==> config.mk <==
export PLATFORM = ihp-sg13g2
export DESIGN_NAME = ladder_decoder
export DESIGN_NICKNAME = d
export VERILOG_FILES = /design/src/rtl/ladder_pkg.sv /design/src/rtl/ladder_report_reg.sv /design/src/rtl/ladder_decoder.sv
export SDC_FILE = /design/constraint.sdc
export NUM_CORES = 1
export LEC_CHECK = 0
export ABC_CLOCK_PERIOD_IN_PS = 2200
export BUFFER_PORTS_ARGS = -buffer_cell sg13g2_buf_4
export CORE_MARGIN = 20
export CORE_UTILIZATION = 58
export DETAILED_ROUTE_END_ITERATION = 10
export PLACE_DENSITY = 0.81
export SLEW_MARGIN = 20
export SYNTH_ARGS = -nofsm -noshare
export SYNTH_HDL_FRONTEND = slang
export SYNTH_SLANG_ARGS = --single-unit
==> constraint.sdc <==
create_clock -name clk -period 2.2 [get_ports clk]
set_input_delay 0.66 -clock clk [delete_from_list [all_inputs] [get_ports clk]]
set_output_delay 0.66 -clock clk [all_outputs]
set_load 0.05 [all_outputs]
==> src/rtl/ladder_pkg.sv <==
// Shared types and constants for the ladder (triangle) counter link receiver.
package ladder_pkg;

    typedef enum logic [1:0] {
        IDLE,
        START,
        RISE,
        FALL
    } ladder_state_t;

    localparam int LADDER_MIN_DELTA = 2;

endpackage

==> src/rtl/ladder_report_reg.sv <==
// Peak report holding register: valid/ready hold, drop-on-pending and sticky overrun.
module ladder_report_reg #(
    parameter int WIDTH  = 4,
    parameter int PWIDTH = 8
) (
    input  logic              clk,
    input  logic              resetn,
    input  logic              peak_valid,
    input  logic [WIDTH-1:0]  peak_delta,
    input  logic [PWIDTH-1:0] peak_period,
    input  logic              out_ready,
    output logic              out_valid,
    output logic [WIDTH-1:0]  out_delta,
    output logic [PWIDTH-1:0] out_period,
    output logic              overrun
);

    // A handshake in the same cycle as a new peak frees the slot for it.
    always_ff @(posedge clk or negedge resetn) begin
        if (!resetn) begin
            out_valid  <= 1'b0;
            out_delta  <= '0;
            out_period <= '0;
            overrun    <= 1'b0;
        end else if (peak_valid) begin
            if (!out_valid || out_ready) begin
                out_valid  <= 1'b1;
                out_delta  <= peak_delta;
                out_period <= peak_period;
            end else begin
                overrun <= 1'b1;
            end
        end else if (out_valid && out_ready) begin
            out_valid <= 1'b0;
        end
    end

endmodule

==> src/rtl/ladder_decoder.sv <==
// Receive end of the ladder counter link: tracks the triangle stream, recovers
// the peak and period, and flags protocol violations.
module ladder_decoder
    import ladder_pkg::*;
#(
    parameter int WIDTH  = 4,
    parameter int PWIDTH = 8
) (
    input  logic              clk,
    input  logic              resetn,
    input  logic              in_valid,
    input  logic [WIDTH-1:0]  in_value,
    output logic              out_valid,
    input  logic              out_ready,
    output logic [WIDTH-1:0]  out_delta,
    output logic [PWIDTH-1:0] out_period,
    output logic              locked,
    output logic              dir,
    output logic              err,
    output logic              overrun
);

    localparam logic signed [WIDTH:0] STEP_UP   = 1;
    localparam logic signed [WIDTH:0] STEP_DOWN = -1;
    localparam logic signed [WIDTH:0] STEP_FLAT = 0;

    ladder_state_t      state;
    ladder_state_t      state_next;
    logic [WIDTH-1:0]   prev;
    logic [PWIDTH-1:0]  pcnt;
    logic               seen_peak;
    logic signed [WIDTH:0] step;
    logic               bad;
    logic               peak;
    logic               to_start;
    logic [PWIDTH-1:0]  peak_period;

    // Extra sign bit keeps 15->0 a large negative step rather than a wrap to +1.
    assign step = $signed({1'b0, in_value}) - $signed({1'b0, prev});
    assign peak_period = seen_peak ? pcnt : '0;

    always_comb begin
        state_next = state;
        bad        = 1'b0;
        peak       = 1'b0;
        to_start   = 1'b0;
        if (in_valid) begin
            case (state)
                IDLE: begin
                    state_next = START;
                    to_start   = 1'b1;
                end
                START: begin
                    if (step == STEP_UP)        state_next = RISE;
                    else if (step == STEP_DOWN) state_next = FALL;
                    else                        bad = 1'b1;
                end
                RISE: begin
                    if (step == STEP_DOWN) begin
                        if (prev >= WIDTH'(LADDER_MIN_DELTA)) begin
                            peak       = 1'b1;
                            state_next = FALL;
                        end else begin
                            bad = 1'b1;
                        end
                    end else if (step != STEP_UP) begin
                        bad = 1'b1;
                    end
                end
                FALL: begin
                    if (step == STEP_DOWN && in_value != '0) state_next = FALL;
                    else if (step == STEP_FLAT && prev == WIDTH'(1)) state_next = RISE;
                    else bad = 1'b1;
                end
                default: state_next = IDLE;
            endcase
            if (bad) state_next = START;
        end
    end

    always_ff @(posedge clk or negedge resetn) begin
        if (!resetn) begin
            state     <= IDLE;
            prev      <= '0;
            pcnt      <= '0;
            seen_peak <= 1'b0;
            err       <= 1'b0;
            locked    <= 1'b0;
            dir       <= 1'b0;
        end else begin
            state <= state_next;
            err   <= bad;
            dir   <= (state_next == RISE);
            if (bad)       locked <= 1'b0;
            else if (peak) locked <= 1'b1;
            if (in_valid) begin
                prev <= in_value;
                // The first peak after a resync has no predecessor, so it reports 0.
                if (bad || to_start) begin
                    pcnt      <= '0;
                    seen_peak <= 1'b0;
                end else if (peak) begin
                    pcnt      <= PWIDTH'(1);
                    seen_peak <= 1'b1;
                end else if (pcnt != '1) begin
                    pcnt <= pcnt + 1'b1;
                end
            end
        end
    end

    ladder_report_reg #(
        .WIDTH (WIDTH),
        .PWIDTH(PWIDTH)
    ) u_report (
        .clk        (clk),
        .resetn     (resetn),
        .peak_valid (peak),
        .peak_delta (prev),
        .peak_period(peak_period),
        .out_ready  (out_ready),
        .out_valid  (out_valid),
        .out_delta  (out_delta),
        .out_period (out_period),
        .overrun    (overrun)
    );

endmodule
==> results.txt, run 1 <==
----------------------------------------------------
[Outcome]
  Run status ... finished clean

[Final layout]
  Diode insertion count for antenna repair ... 0
  Fraction of layout instances using a drive strength above 1 ... 15.6%
  Layout Utilization ... 69.6%
  Fill cell instance count of the final layout ... 266
  Multi-input gate area ... 1500 sq um
  Area grow syn2layout ... 12.7%
  Combined flip-flop and latch cell area ... 1570 sq um
  Final net count ... 266
  Final instance area ... 3790 sq um

[Global routing]
  Initial antenna violation count ... 0
  Pin count of the biggest net entering global routing ... 9
  Global Route Usage Sum ... 6.35%
  Global route overflow ... 0
  Via count of the first global-routing pass ... 1,674
  First-pass GRT wire length ... 9.89 mm

[Routing]
  Metal4 wirelength from detailed routing ... 171 um
  Via-to-Cell Ratio ... 6.59
  DRC Markers ... 0
  Metal3 wire len ... 2.76 mm
  Total Wirelength ... 5.83 mm
  WL Metal2 ... 2.90 mm
  Initial detailed-routing violation count ... 127
  First-pass iteration count of the detailed router ... 4
  Per-cell routed wire length ... 22.8 um
  Post-DRT Antenna Nets ... 0
  Via Count ... 1,688

[Clock network]
  Clock transition at the register clock pins on the worst setup and hold paths after CTS ... 0.04 ns
  Max Buffers Root-to-Sink ... 2
  Clock Latency Late Sink ... 0.22 ns
  TritonCTS Buffers ... 9
  Number of clock sinks seen by CTS ... 32
  CTS tree ... built
  H-tree levels ... 3
  Root Buffer Master ... sg13g2_buf_4
  Post-cts sizing count ... 0
  Count of hold buffers inserted by post-cts repair ... 0
  Post-CTS Setup Bufs ... 0

[Setup path]
  RR Endpoint ... pcnt[0]
  Number of cells on the worst reg-to-reg path ... 9
  Reg2Reg Launch Point ... prev[0]
  Setup slack of the most critical reg-to-reg path ... 0.44 ns
  Data arrival time at the worst-slack endpoint ... 2.05 ns
  Critical path start-end classification ... primary input to flop
  Highest net fanout along the worst path ... 5
  Required time of the critical path ... 2.29 ns
  Sort of element at the end of the critical path ... flop
  Startpoint class of the critical path ... primary input
  Worst setup path endpoint ... pcnt[6]
  Startpoint of the most critical setup path ... in_value[2]

[Timing]
  Tightest Pin Transition ... 0.240 ns
  Shortest period the worst path allows ... 1.96 ns
  Pins over their fanout limit ... 0
  Pins Over Slew Limit ... 0
  RSZ-0062 raised after global routing ... false
  Total Neg Setup Slack ... 0 ns
  Max-Slew Margin vs Limit ... 90.4%
  Clock Skews ... 0.00826 ns
  Number of failing hold endpoints at the final stage ... 0
  Setup violators final ... 0
  Share of the cycle needed by the critical path after routing ... 89.1%
  Achievable frequency ... 0.510 GHz
  Setup WS post-layout ... 0.239 ns

[Synthesis]
  Number of warning messages in the yosys log ... 1
  Most frequently used cell type in the post-synthesis netlist ... sg13g2_dfrbpq_1
  Synth top cells by count ... sg13g2_dfrbpq_1 (32), sg13g2_nand2_1 (28), sg13g2_o21ai_1 (23)
  Syn_nets ... 223
  Post-synth top area cell ... sg13g2_dfrbpq_1
  Top cells by area, synth ... sg13g2_dfrbpq_1 (47%), sg13g2_o21ai_1 (6.2%), sg13g2_nand2_1 (6.0%), sg13g2_nand3_1 (4.6%), sg13g2_nand4_1 (4.2%)
  Gate count after technology mapping ... 215
  Count of unique library cells instantiated by Yosys ... 32
  Share of synthesized area occupied by flip-flops and latches ... 46.6%
  Avg Inst Size Synth ... 15.6 sq um
  Flip-flop and latch count after synthesis ... 32
  Main synth FF type ... sg13g2_dfrbpq_1
  Portion of synthesized cell area occupied by the leading cell type ... 46.6%
  Netlist area before placement ... 3360 sq um

[Power and ir drop]
  Power share of the combinational group ... 20.7%
  Switching share of power ... 24.5%
  Switching power of the nets ... 370 uW
  Worst supply voltage drop on vdd ... 6.17 mV
  Clock network fraction of design power ... 18.8%
  Sequential Power Share ... 60.5%
  Static leakage ... 123 nW
  Total power divided by cell area ... 398 nW/um^2
  Internal power ... 1.14 mW

[Flow run]
  Max cap viols ... 0

[Placed design]
  GPL Wtd Cong ... 0.520
  Final HPWL from detailed placement ... 4.51 mm
  Post-DP Area ... 3660 sq um
  Minimum setup slack after placement ... 0.0360 ns
  Number of port buffers ... 24

[Floorplanning]
  Die Span X ... 116 um
  Total die area ... 13,500 sq um
  # Taps ... 0
  Die Height ... 116 um
  Starting utilization of the core area ... 61.8%
  Number of placement rows ... 19
  Core region area ... 5450 sq um
  Top Ports ... 25

[Min path]
  Hold/Removal Path Class ... flop to flop

----------------------------------------------------
-- cell type report --
class | instances | area share, %
timing repair buffer | 45 | 13.3
multi-input combinational | 154 | 39.6
inverter | 16 | 2.30
clock buffer | 9 | 3.45
sequential | 32 | 41.4
-- worst max-delay path: stages --
cell             delay, ns
sg13g2_buf_4          0.07
sg13g2_xor2_1         0.16
sg13g2_nand4_1        0.19
sg13g2_o21ai_1        0.11
sg13g2_and4_1         0.20
sg13g2_nor3_1         0.07
sg13g2_a221oi_1       0.18
sg13g2_buf_1          0.17
sg13g2_nand4_1        0.13
sg13g2_a22oi_1        0.10
-- layer usage --
| layer | vias up | global-route usage [%] | share of wire (%) |
|---|---|---|---|
| Metal1 | 873 | - | - |
| Metal2 | 770 | 15.7 | 50 |
| Metal3 | 45 | 10.2 | 47 |
| Metal4 | 0 | 0.210 | 2.9 |
| Metal5 | - | 0 | 0 |
-- power groups by stage --
| stage | sequential [mW] | clock, mW | combinational, mW |
|---|---|---|---|
| 2_1_floorplan | 0.950 | 0 | 0.204 |
| 3_3_place_gp | 0.917 | 0 | 0.300 |
| 3_5_place_dp | 0.920 | 0 | 0.309 |
| 4_1_cts | 0.913 | 0.289 | 0.311 |
| 5_1_grt | 0.920 | 0.315 | 0.344 |
| 6_report | 0.913 | 0.284 | 0.312 |
-- cell usage in the layout, fill, tap and decap left out, drive strengths merged, types with 4 or more instances in the layout --
| cell | instances |
|---|---|
| buf | 54 |
| dfrbpq | 32 |
| nand2 | 30 |
| o21ai | 23 |
| nand3 | 17 |
| inv | 16 |
| nand4 | 13 |
| a21oi | 11 |
| a22oi | 8 |
| nand2b | 6 |
| nor2 | 6 |
| and2 | 6 |
| nor3 | 5 |
| nor2b | 5 |
| a221oi | 4 |
| and4 | 4 |
-- through the flow --
step	instances	hold slack [ns]	power (mW)
floorplan	215	0.270	1.15
global placement	247	0.274	1.22
detailed placement	247	0.278	1.23
CTS	256	0.289	1.51
global route	256	0.305	1.58
finish	256	0.285	1.51
-- state kept, by name, summed over array words and instances, names as in the netlist, 2 cells and up --
| signal | flops |
|---|---|
| state | 2 |
| u_report.out_period | 8 |
| prev | 4 |
| u_report.out_delta | 4 |
| pcnt | 8 |
-- kinds of logic (layout without fill, tap and decap cells) --
| kind of cell | count (synthesis) | count (layout) | share of synthesized area [%] |
|---|---|---|---|
| XOR/XNOR | 3 | 3 | 1.29 |
| AO/OA/AOI/OAI | 48 | 48 | 14.4 |
| AND/OR/NAND/NOR | 100 | 100 | 27.3 |
| buffers and inverters | 29 | 70 | 8.74 |
| flip-flops | 32 | 32 | 46.6 |
| multiplexers | 3 | 3 | 1.62 |
-- worst min-delay path by stage --
stage | from | to | depth (start not counted) | slack (ns)
after floorplan | pcnt[4] | pcnt[4] | 2 | 0.27
after global placement | u_report.out_period[1] | u_report.out_period[1] | 2 | 0.27
after detailed placement | u_report.out_delta[2] | u_report.out_delta[2] | 2 | 0.28
after CTS | u_report.out_delta[2] | u_report.out_delta[2] | 2 | 0.29
after global routing | u_report.out_period[5] | u_report.out_period[5] | 2 | 0.30
final | u_report.out_period[5] | u_report.out_period[5] | 2 | 0.28
(Power assumes the default switching activity.)
==> run 2, diff against run 1 <==
--- a/config.mk
+++ b/config.mk
@@ -8,9 +8,8 @@
 export ABC_CLOCK_PERIOD_IN_PS = 2200
 export BUFFER_PORTS_ARGS = -buffer_cell sg13g2_buf_4
 export CORE_MARGIN = 20
-export CORE_UTILIZATION = 58
+export CORE_UTILIZATION = 40
 export DETAILED_ROUTE_END_ITERATION = 10
-export PLACE_DENSITY = 0.81
 export SLEW_MARGIN = 20
 export SYNTH_ARGS = -nofsm -noshare
 export SYNTH_HDL_FRONTEND = slang
==> results.txt, run 2 (synthesized netlist as in run 1, its figures left out) <==
----------------------------------------------------
[Clock network]
  Post-cts sizing count ... 0 (unchanged)
  Clock Latency Late Sink ... 0.23 ns (about the same)
  Max Buffers Root-to-Sink ... 2 (unchanged)
  Number of clock sinks seen by CTS ... 32 (unchanged)
  Post-CTS Setup Bufs ... 0 (unchanged)
  TritonCTS Buffers ... 9 (unchanged)
  CTS tree ... built
  Clock transition at the register clock pins on the worst setup and hold paths after CTS ... 0.04 ns (about the same)
  Count of hold buffers inserted by post-cts repair ... 0 (unchanged)
  H-tree levels ... 3 (unchanged)
  Root Buffer Master ... sg13g2_buf_4

[Power and ir drop]
  Internal power ... 1.14 mW (-0.22%)
  Worst supply voltage drop on vdd ... 2.30 mV (-63%)
  Power share of the combinational group ... 20.3% (-0.4 points)
  Switching share of power ... 24.2% (-0.31 points)
  Sequential Power Share ... 60.9% (+0.4 points)
  Switching power of the nets ... 363 uW (-1.9%)
  Static leakage ... 276 nW (+120%)
  Total power divided by cell area ... 396 nW/um^2 (-0.47%)
  Clock network fraction of design power ... 18.7% (about the same)

[Setup path]
  Number of cells on the worst reg-to-reg path ... 9 (unchanged)
  Data arrival time at the worst-slack endpoint ... 2.07 ns (+0.02 ns)
  Highest net fanout along the worst path ... 6 (+1)
  Sort of element at the end of the critical path ... flop
  Worst setup path endpoint ... pcnt[6]
  Required time of the critical path ... 2.30 ns (about the same)
  RR Endpoint ... pcnt[0]
  Critical path start-end classification ... primary input to flop
  Reg2Reg Launch Point ... prev[0]
  Startpoint of the most critical setup path ... in_value[0]
  Startpoint class of the critical path ... primary input
  Setup slack of the most critical reg-to-reg path ... 0.46 ns (+0.02 ns)

[Final layout]
  Commonest cells after routing, fill and taps aside ... sg13g2_buf_4 (33), sg13g2_dfrbpq_1 (32), sg13g2_nand2_1 (28)
  Area grow syn2layout ... 12.5%
  Registers with the most flip-flops ... pcnt x8, u_report.out_period x8
  Final net count ... 265 (-0.38%)
  Combined flip-flop and latch cell area ... 1570 sq um (unchanged)
  Fraction of layout instances using a drive strength above 1 ... 16.1% (+0.45 points)
  Number of non-filler instances in the completed layout ... 255 (-0.39%)
  Fill cell instance count of the final layout ... 483 (+82%)
  Multi-input gate area ... 1500 sq um (unchanged)
  Final instance area ... 3780 sq um (-0.14%)
  Diode insertion count for antenna repair ... 0 (unchanged)
  Leading cell type in the layout, fill and taps excluded ... sg13g2_buf_4

[Floorplanning]
  # Taps ... 0 (unchanged)
  Top Ports ... 25 (unchanged)
  Die Span X ... 132 um (+13%)
  Total die area ... 17,300 sq um (+29%)
  Core region area ... 7930 sq um (+46%)
  Die Height ... 132 um (+13%)
  Number of placement rows ... 23 (+4)
  Starting utilization of the core area ... 42.4% (-19 points)

[Global routing]
  Initial antenna violation count ... 0 (unchanged)
  Global route overflow ... 0 (unchanged)
  Global Route Usage Sum ... 4.84% (-1.5 points)
  Pin count of the biggest net entering global routing ... 9 (unchanged)
  First-pass GRT wire length ... 9.43 mm (-4.7%)
  Via count of the first global-routing pass ... 1,624 (-3.0%)

[Placed design]
  Final HPWL from detailed placement ... 4.39 mm (-2.5%)
  Post-DP Area ... 3650 sq um (-0.15%)
  Number of port buffers ... 24 (unchanged)
  GPL Wtd Cong ... 0.496 (-4.7%)
  Cells after DPL ... 246 (-0.40%)

[Timing]
  Share of the cycle needed by the critical path after routing ... 89.8% (+0.70 points)
  RSZ-0062 raised after global routing ... false
  Shortest period the worst path allows ... 1.98 ns (+0.0154 ns)
  Clock Skews ... 0.00608 ns (-0.00218 ns)
  Pins Over Slew Limit ... 0 (unchanged)
  Number of failing hold endpoints at the final stage ... 0 (unchanged)
  Setup violators final ... 0 (unchanged)
  Max-Slew Margin vs Limit ... 90.6% (+0.17 points)
  Total Neg Setup Slack ... 0 ns (unchanged)
  Tightest Pin Transition ... 0.235 ns (-0.00437 ns)
  Achievable frequency ... 0.506 GHz (-0.78%)
  Pins over their fanout limit ... 0 (unchanged)

[Routing]
  Initial detailed-routing violation count ... 109 (-14%)
  Per-cell routed wire length ... 22.2 um (-2.6%)
  DRC Markers ... 0 (unchanged)
  Total Wirelength ... 5.66 mm (-2.9%)
  Post-DRT Antenna Nets ... 0 (unchanged)
  Via Count ... 1,623 (-3.9%)
  Via-to-Cell Ratio ... 6.36 (-3.5%)
  First-pass iteration count of the detailed router ... 4 (unchanged)

[Flow run]
  Max cap viols ... 0 (unchanged)

[Min path]
  Hold/Removal Path Class ... flop to flop

[Outcome]
  Run status ... finished clean

----------------------------------------------------
[run 2: cell types whose count changed in the layout (fill, tap and decap cells not counted), sizes merged]
cell,before,now
buf,54,53
[run 2: area by class of cell]
cell class	instances	share of cell area, %
timing repair buffer	44	13.1
inverter	16	2.30
clock buffer	9	3.45
multi-input combinational	154	39.7
sequential	32	41.4
[run 2: through the flow]
stage | hold WS, ns | utilization, % | setup WS [ns] | power (mW)
after global placement | 0.276 | 46.1 | 0.0699 | 1.22
after detailed placement | 0.280 | 46.1 | 0.0281 | 1.23
final | 0.286 | 47.7 | 0.224 | 1.50
after CTS | 0.289 | 47.7 | 0.261 | 1.51
after floorplan | 0.270 | - | 0.249 | 1.15
after global routing | 0.306 | 47.7 | 0.124 | 1.57
[run 2: worst min-delay path by stage]
stage / from / to / cells past startpoint
finish: u_report.out_period[3] / u_report.out_period[3] / 2
detailed placement: u_report.out_delta[1] / u_report.out_delta[1] / 2
CTS: u_report.overrun / u_report.overrun / 2
floorplan: pcnt[4] / pcnt[4] / 2
global route: u_report.out_period[3] / u_report.out_period[3] / 2
global placement: u_report.overrun / u_report.overrun / 2
[run 2: worst max-delay path: stages]
cell and delay (ns):
sg13g2_buf_4 0.08, sg13g2_nor2b_1 0.16, sg13g2_a22oi_1 0.14, sg13g2_o21ai_1 0.17
sg13g2_and4_1 0.21, sg13g2_nor4_1 0.06, sg13g2_a221oi_1 0.18, sg13g2_buf_1 0.18
sg13g2_nand4_1 0.14, sg13g2_a22oi_1 0.10
[run 2: metal layers]
metal | share of wire (%) | routed length, um | track usage, %
Metal2 | 49 | 2760 | 11.5
Metal3 | 49 | 2760 | 8.22
Metal4 | 2.6 | 145 | 0
Metal5 | 0 | 0 | 0
[run 2: power groups by stage]
stage	Sequential [mW]	Clock, mW	Combinational, mW
2_1_floorplan	0.950	0	0.204
5_1_grt	0.920	0.315	0.338
6_report	0.914	0.281	0.305
3_5_place_dp	0.921	0	0.305
4_1_cts	0.913	0.292	0.306
3_3_place_gp	0.921	0	0.303
==> run 3, diff against run 2 <==
--- a/config.mk
+++ b/config.mk
@@ -5,6 +5,7 @@
 export SDC_FILE = /design/constraint.sdc
 export NUM_CORES = 1
 export LEC_CHECK = 0
+export ABC_AREA = 1
 export ABC_CLOCK_PERIOD_IN_PS = 2200
 export BUFFER_PORTS_ARGS = -buffer_cell sg13g2_buf_4
 export CORE_MARGIN = 20
@@ -13,4 +14,5 @@
 export SLEW_MARGIN = 20
 export SYNTH_ARGS = -nofsm -noshare
 export SYNTH_HDL_FRONTEND = slang
+export SYNTH_HIERARCHICAL = 1
 export SYNTH_SLANG_ARGS = --single-unit
==> results.txt, run 3 <==
----------------------------------------------------
[Final layout]
  Final net count ... 265 (unchanged)
  Leading cell type in the layout, fill and taps excluded ... sg13g2_nand2_1
  Registers with the most flip-flops ... pcnt x8, u_report/out_period x8
  Diode insertion count for antenna repair ... 0 (unchanged)
  Layout Utilization ... 50.3% (+2.6 points)
  Commonest cells after routing, fill and taps aside ... sg13g2_nand2_1 (51), sg13g2_buf_4 (34), sg13g2_dfrbpq_1 (32)
  Area grow syn2layout ... 16.9%
  Fraction of layout instances using a drive strength above 1 ... 23.5% (+7.5 points)

[Clock network]
  Clock Latency Late Sink ... 0.21 ns (-0.02 ns)
  Clock transition at the register clock pins on the worst setup and hold paths after CTS ... 0.04 ns (about the same)
  CTS tree ... built
  H-tree levels ... 3 (unchanged)
  Number of clock sinks seen by CTS ... 32 (unchanged)
  Root Buffer Master ... sg13g2_buf_4
  Post-cts sizing count ... 0 (unchanged)
  Count of hold buffers inserted by post-cts repair ... 0 (unchanged)
  Max Buffers Root-to-Sink ... 2 (unchanged)
  TritonCTS Buffers ... 9 (unchanged)
  Post-CTS Setup Bufs ... 0 (unchanged)

[Floorplanning]
  Die Span X ... 129 um (-2.0%)
  Top Ports ... 25 (unchanged)
  Die Height ... 129 um (-2.0%)
  Core region area ... 7380 sq um (-6.9%)
  Total die area ... 16,700 sq um (-3.9%)
  # Taps ... 0 (unchanged)
  Number of placement rows ... 22 (-4.3%)
  Starting utilization of the core area ... 43.0% (+0.60 points)

[Setup path]
  Cell class contributing the biggest share of worst-path delay ... simple AND/OR/NAND/NOR gates
  Highest net fanout along the worst path ... 7 (+1)
  Most frequent cell on the critical path ... sg13g2_nand2_2
  Cell chain of the critical path ... buf_4, inv_4, nor2_2, nand2b_2, xor2_1, nand2_1, nor3_1, nand2_1, nand2_1, nand2_2, nand2_2, nand2_2, nand2_2, nand2_2, nor2b_2, o21ai_1, nor2_1
  Instance count on the critical path ... 17 (+7)
  Crit path max-delay cell type ... sg13g2_nor2b_2
  Number of cells on the worst reg-to-reg path ... 13 (+4)
  Sort of element at the end of the critical path ... flop
  Startpoint class of the critical path ... primary input
  Critical path start-end classification ... primary input to flop
  Worst Path Buf+Inv ... 2 (unchanged)
  Slowest cell delay on critical path ... 0.15 ns (-0.06 ns)
  Data arrival time at the worst-slack endpoint ... 1.98 ns (-0.09 ns)
  Required time of the critical path ... 2.29 ns (about the same)

[Min path]
  Cells on Worst Hold Path ... 2 (unchanged)
  Hold/Removal Path Class ... flop to flop

[Routing]
  DRC Markers ... 0 (unchanged)
  Total Wirelength ... 4.77 mm (-16%)
  Via Count ... 1,372 (-15%)
  First-pass iteration count of the detailed router ... 4 (unchanged)
  Via-to-Cell Ratio ... 5.38 (-15%)
  Post-DRT Antenna Nets ... 0 (unchanged)
  Per-cell routed wire length ... 18.7 um (-16%)
  Initial detailed-routing violation count ... 55 (-50%)

[Global routing]
  Initial antenna violation count ... 0 (unchanged)
  Global Route Usage Sum ... 4.38% (-0.46 points)
  Pin count of the biggest net entering global routing ... 9 (unchanged)
  First-pass GRT wire length ... 8.11 mm (-14%)
  Via count of the first global-routing pass ... 1,447 (-11%)
  Global route overflow ... 0 (unchanged)

[Placed design]
  GPL Wtd Cong ... 0.485 (-2.1%)
  Final HPWL from detailed placement ... 3.76 mm (-14%)
  Number of port buffers ... 24 (unchanged)

[Timing]
  Achievable frequency ... 0.531 GHz (+5.0%)
  Total Neg Setup Slack ... 0 ns (unchanged)
  Pins Over Slew Limit ... 0 (unchanged)
  Number of failing hold endpoints at the final stage ... 0 (unchanged)
  Setup violators final ... 0 (unchanged)
  Max-Slew Margin vs Limit ... 91.3% (+0.65 points)
  Pins over their fanout limit ... 0 (unchanged)
  Clock Skews ... 0.00301 ns (-0.00307 ns)
  Tightest Pin Transition ... 0.219 ns (-0.0164 ns)
  Post-route worst hold slack ... 0.282 ns (-0.00388 ns)
  Share of the cycle needed by the critical path after routing ... 85.6% (-4.2 points)
  RSZ-0062 raised after global routing ... false
  Shortest period the worst path allows ... 1.88 ns (-0.0933 ns)

[Synthesis]
  Avg Inst Size Synth ... 14.7 sq um (-6.0%)
  Syn_nets ... 224 (+0.45%)
  Share of synthesized area occupied by flip-flops and latches ... 49.3% (+2.7 points)
  Top cells by area, synth ... sg13g2_dfrbpq_1 (49%), sg13g2_nand2_1 (12%), sg13g2_nand3_1 (5.1%), sg13g2_inv_1 (4.3%), sg13g2_nor2_1 (3.9%)
  Post-synth top area cell ... sg13g2_dfrbpq_1
  Synth top cells by count ... sg13g2_nand2_1 (51), sg13g2_dfrbpq_1 (32), sg13g2_inv_1 (25)
  Main synth FF type ... sg13g2_dfrbpq_1
  Number of warning messages in the yosys log ... 4 (+3)
  Most frequently used cell type in the post-synthesis netlist ... sg13g2_nand2_1
  Portion of synthesized cell area occupied by the leading cell type ... 49.3% (+2.7 points)
  Gate count after technology mapping ... 216 (+0.47%)
  Count of unique library cells instantiated by Yosys ... 26 (-19%)
  Flip-flop and latch count after synthesis ... 32 (unchanged)
  Netlist area before placement ... 3180 sq um (-5.6%)

[Outcome]
  Run status ... finished clean

[Power and ir drop]
  Switching share of power ... 23.7% (-0.51 points)
  Static leakage ... 247 nW (-10%)
  Worst supply voltage drop on vdd ... 4.11 mV (+78%)
  Internal power ... 1.22 mW (+7.3%)
  Sequential Power Share ... 61.7% (+0.8 points)
  Power share of the combinational group ... 21.1% (+0.8 points)
  Switching power of the nets ... 378 uW (+4.3%)
  Sum of internal, switching and leakage power ... 1.60 mW (+6.6%)
  Clock network fraction of design power ... 17.2% (-1.5 points)
  Total power divided by cell area ... 430 nW/um^2 (+8.6%)

[Flow run]
  Max cap viols ... 0 (unchanged)

----------------------------------------------------
==> run 3: cell count changes after synthesis, moves of 6 or more <==
cell / delta
sg13g2_nor2_1: +11
sg13g2_o21ai_1: -14
sg13g2_inv_1: +9
sg13g2_nand2b_1: -6
sg13g2_xnor2_1: +6
sg13g2_nand4_1: -9
sg13g2_nand2_2: +8
sg13g2_nand2_1: +23
sg13g2_and2_1: -6
sg13g2_a22oi_1: -8
sg13g2_nor2_2: +6
==> run 3: layout make-up <==
class,count,area (sq um)
inverters,28,165
fillers,450,3670
multi-input cells,150,1380
repair buffers,36,475
flip-flops and latches,32,1570
clock buffers,9,131
==> run 3: tightest hold or removal path, cell delays in order, from the launching register on <==
cell and delay, ns:
sg13g2_dfrbpq_1 0.18, sg13g2_inv_1 0.03, sg13g2_o21ai_1 0.04
==> run 3: final timing paths <==
| path | start | to | slack [ns] |
|---|---|---|---|
| setup / recovery | in_value[1] | pcnt[4] | 0.32 |
| hold / removal | u_report/overrun | u_report/overrun | 0.28 |
| setup reg to reg | prev[1] | pcnt[0] | 0.59 |
| hold reg to reg | u_report/overrun | u_report/overrun | 0.28 |
| max in group asynchronous | resetn | u_report/out_delta[1] | 1.26 |
| min in group asynchronous | resetn | u_report/out_period[4] | 0.66 |
==> run 3: layer usage <==
| layer | up-vias | GRT usage, % | wire, um |
|---|---|---|---|
| Metal1 | 780 | - | - |
| Metal2 | 584 | 10.2 | 2330 |
| Metal3 | 8 | 7.58 | 2400 |
| Metal4 | 0 | 0 | 38 |
| Metal5 | - | 0 | 0 |
==> run 3: per-stage QoR <==
stage | cells | instance area (sq um) | worst slack, ns
finish | 255 | 3710 | 0.317
global route | 255 | 3710 | 0.112
CTS | 255 | 3710 | 0.325
detailed placement | 246 | 3580 | 0.104
global placement | 246 | 3580 | 0.119
floorplan | 216 | 3180 | 0.155
==> run 3: power groups by stage <==
stage               Combinational [mW]  Sequential (mW)  Clock (mW)
floorplan                        0.222             1.01           0
global placement                 0.335            0.995           0
detailed placement               0.339            0.994           0
CTS                              0.340            0.987       0.285
global route                     0.375            0.996       0.305
finish                           0.337            0.986       0.275
==> run 3: kinds of logic (layout without fill, tap and decap cells) <==
kind of cell / after synthesis / after routing / synth area share (%)
compound gates: 16 / 16 / 4.85
xor+xnor: 12 / 12 / 5.48
buf+inv: 34 / 73 / 7.37
flops: 32 / 32 / 49.3
mux: 1 / 1 / 0.571
simple gates: 121 / 121 / 32.4
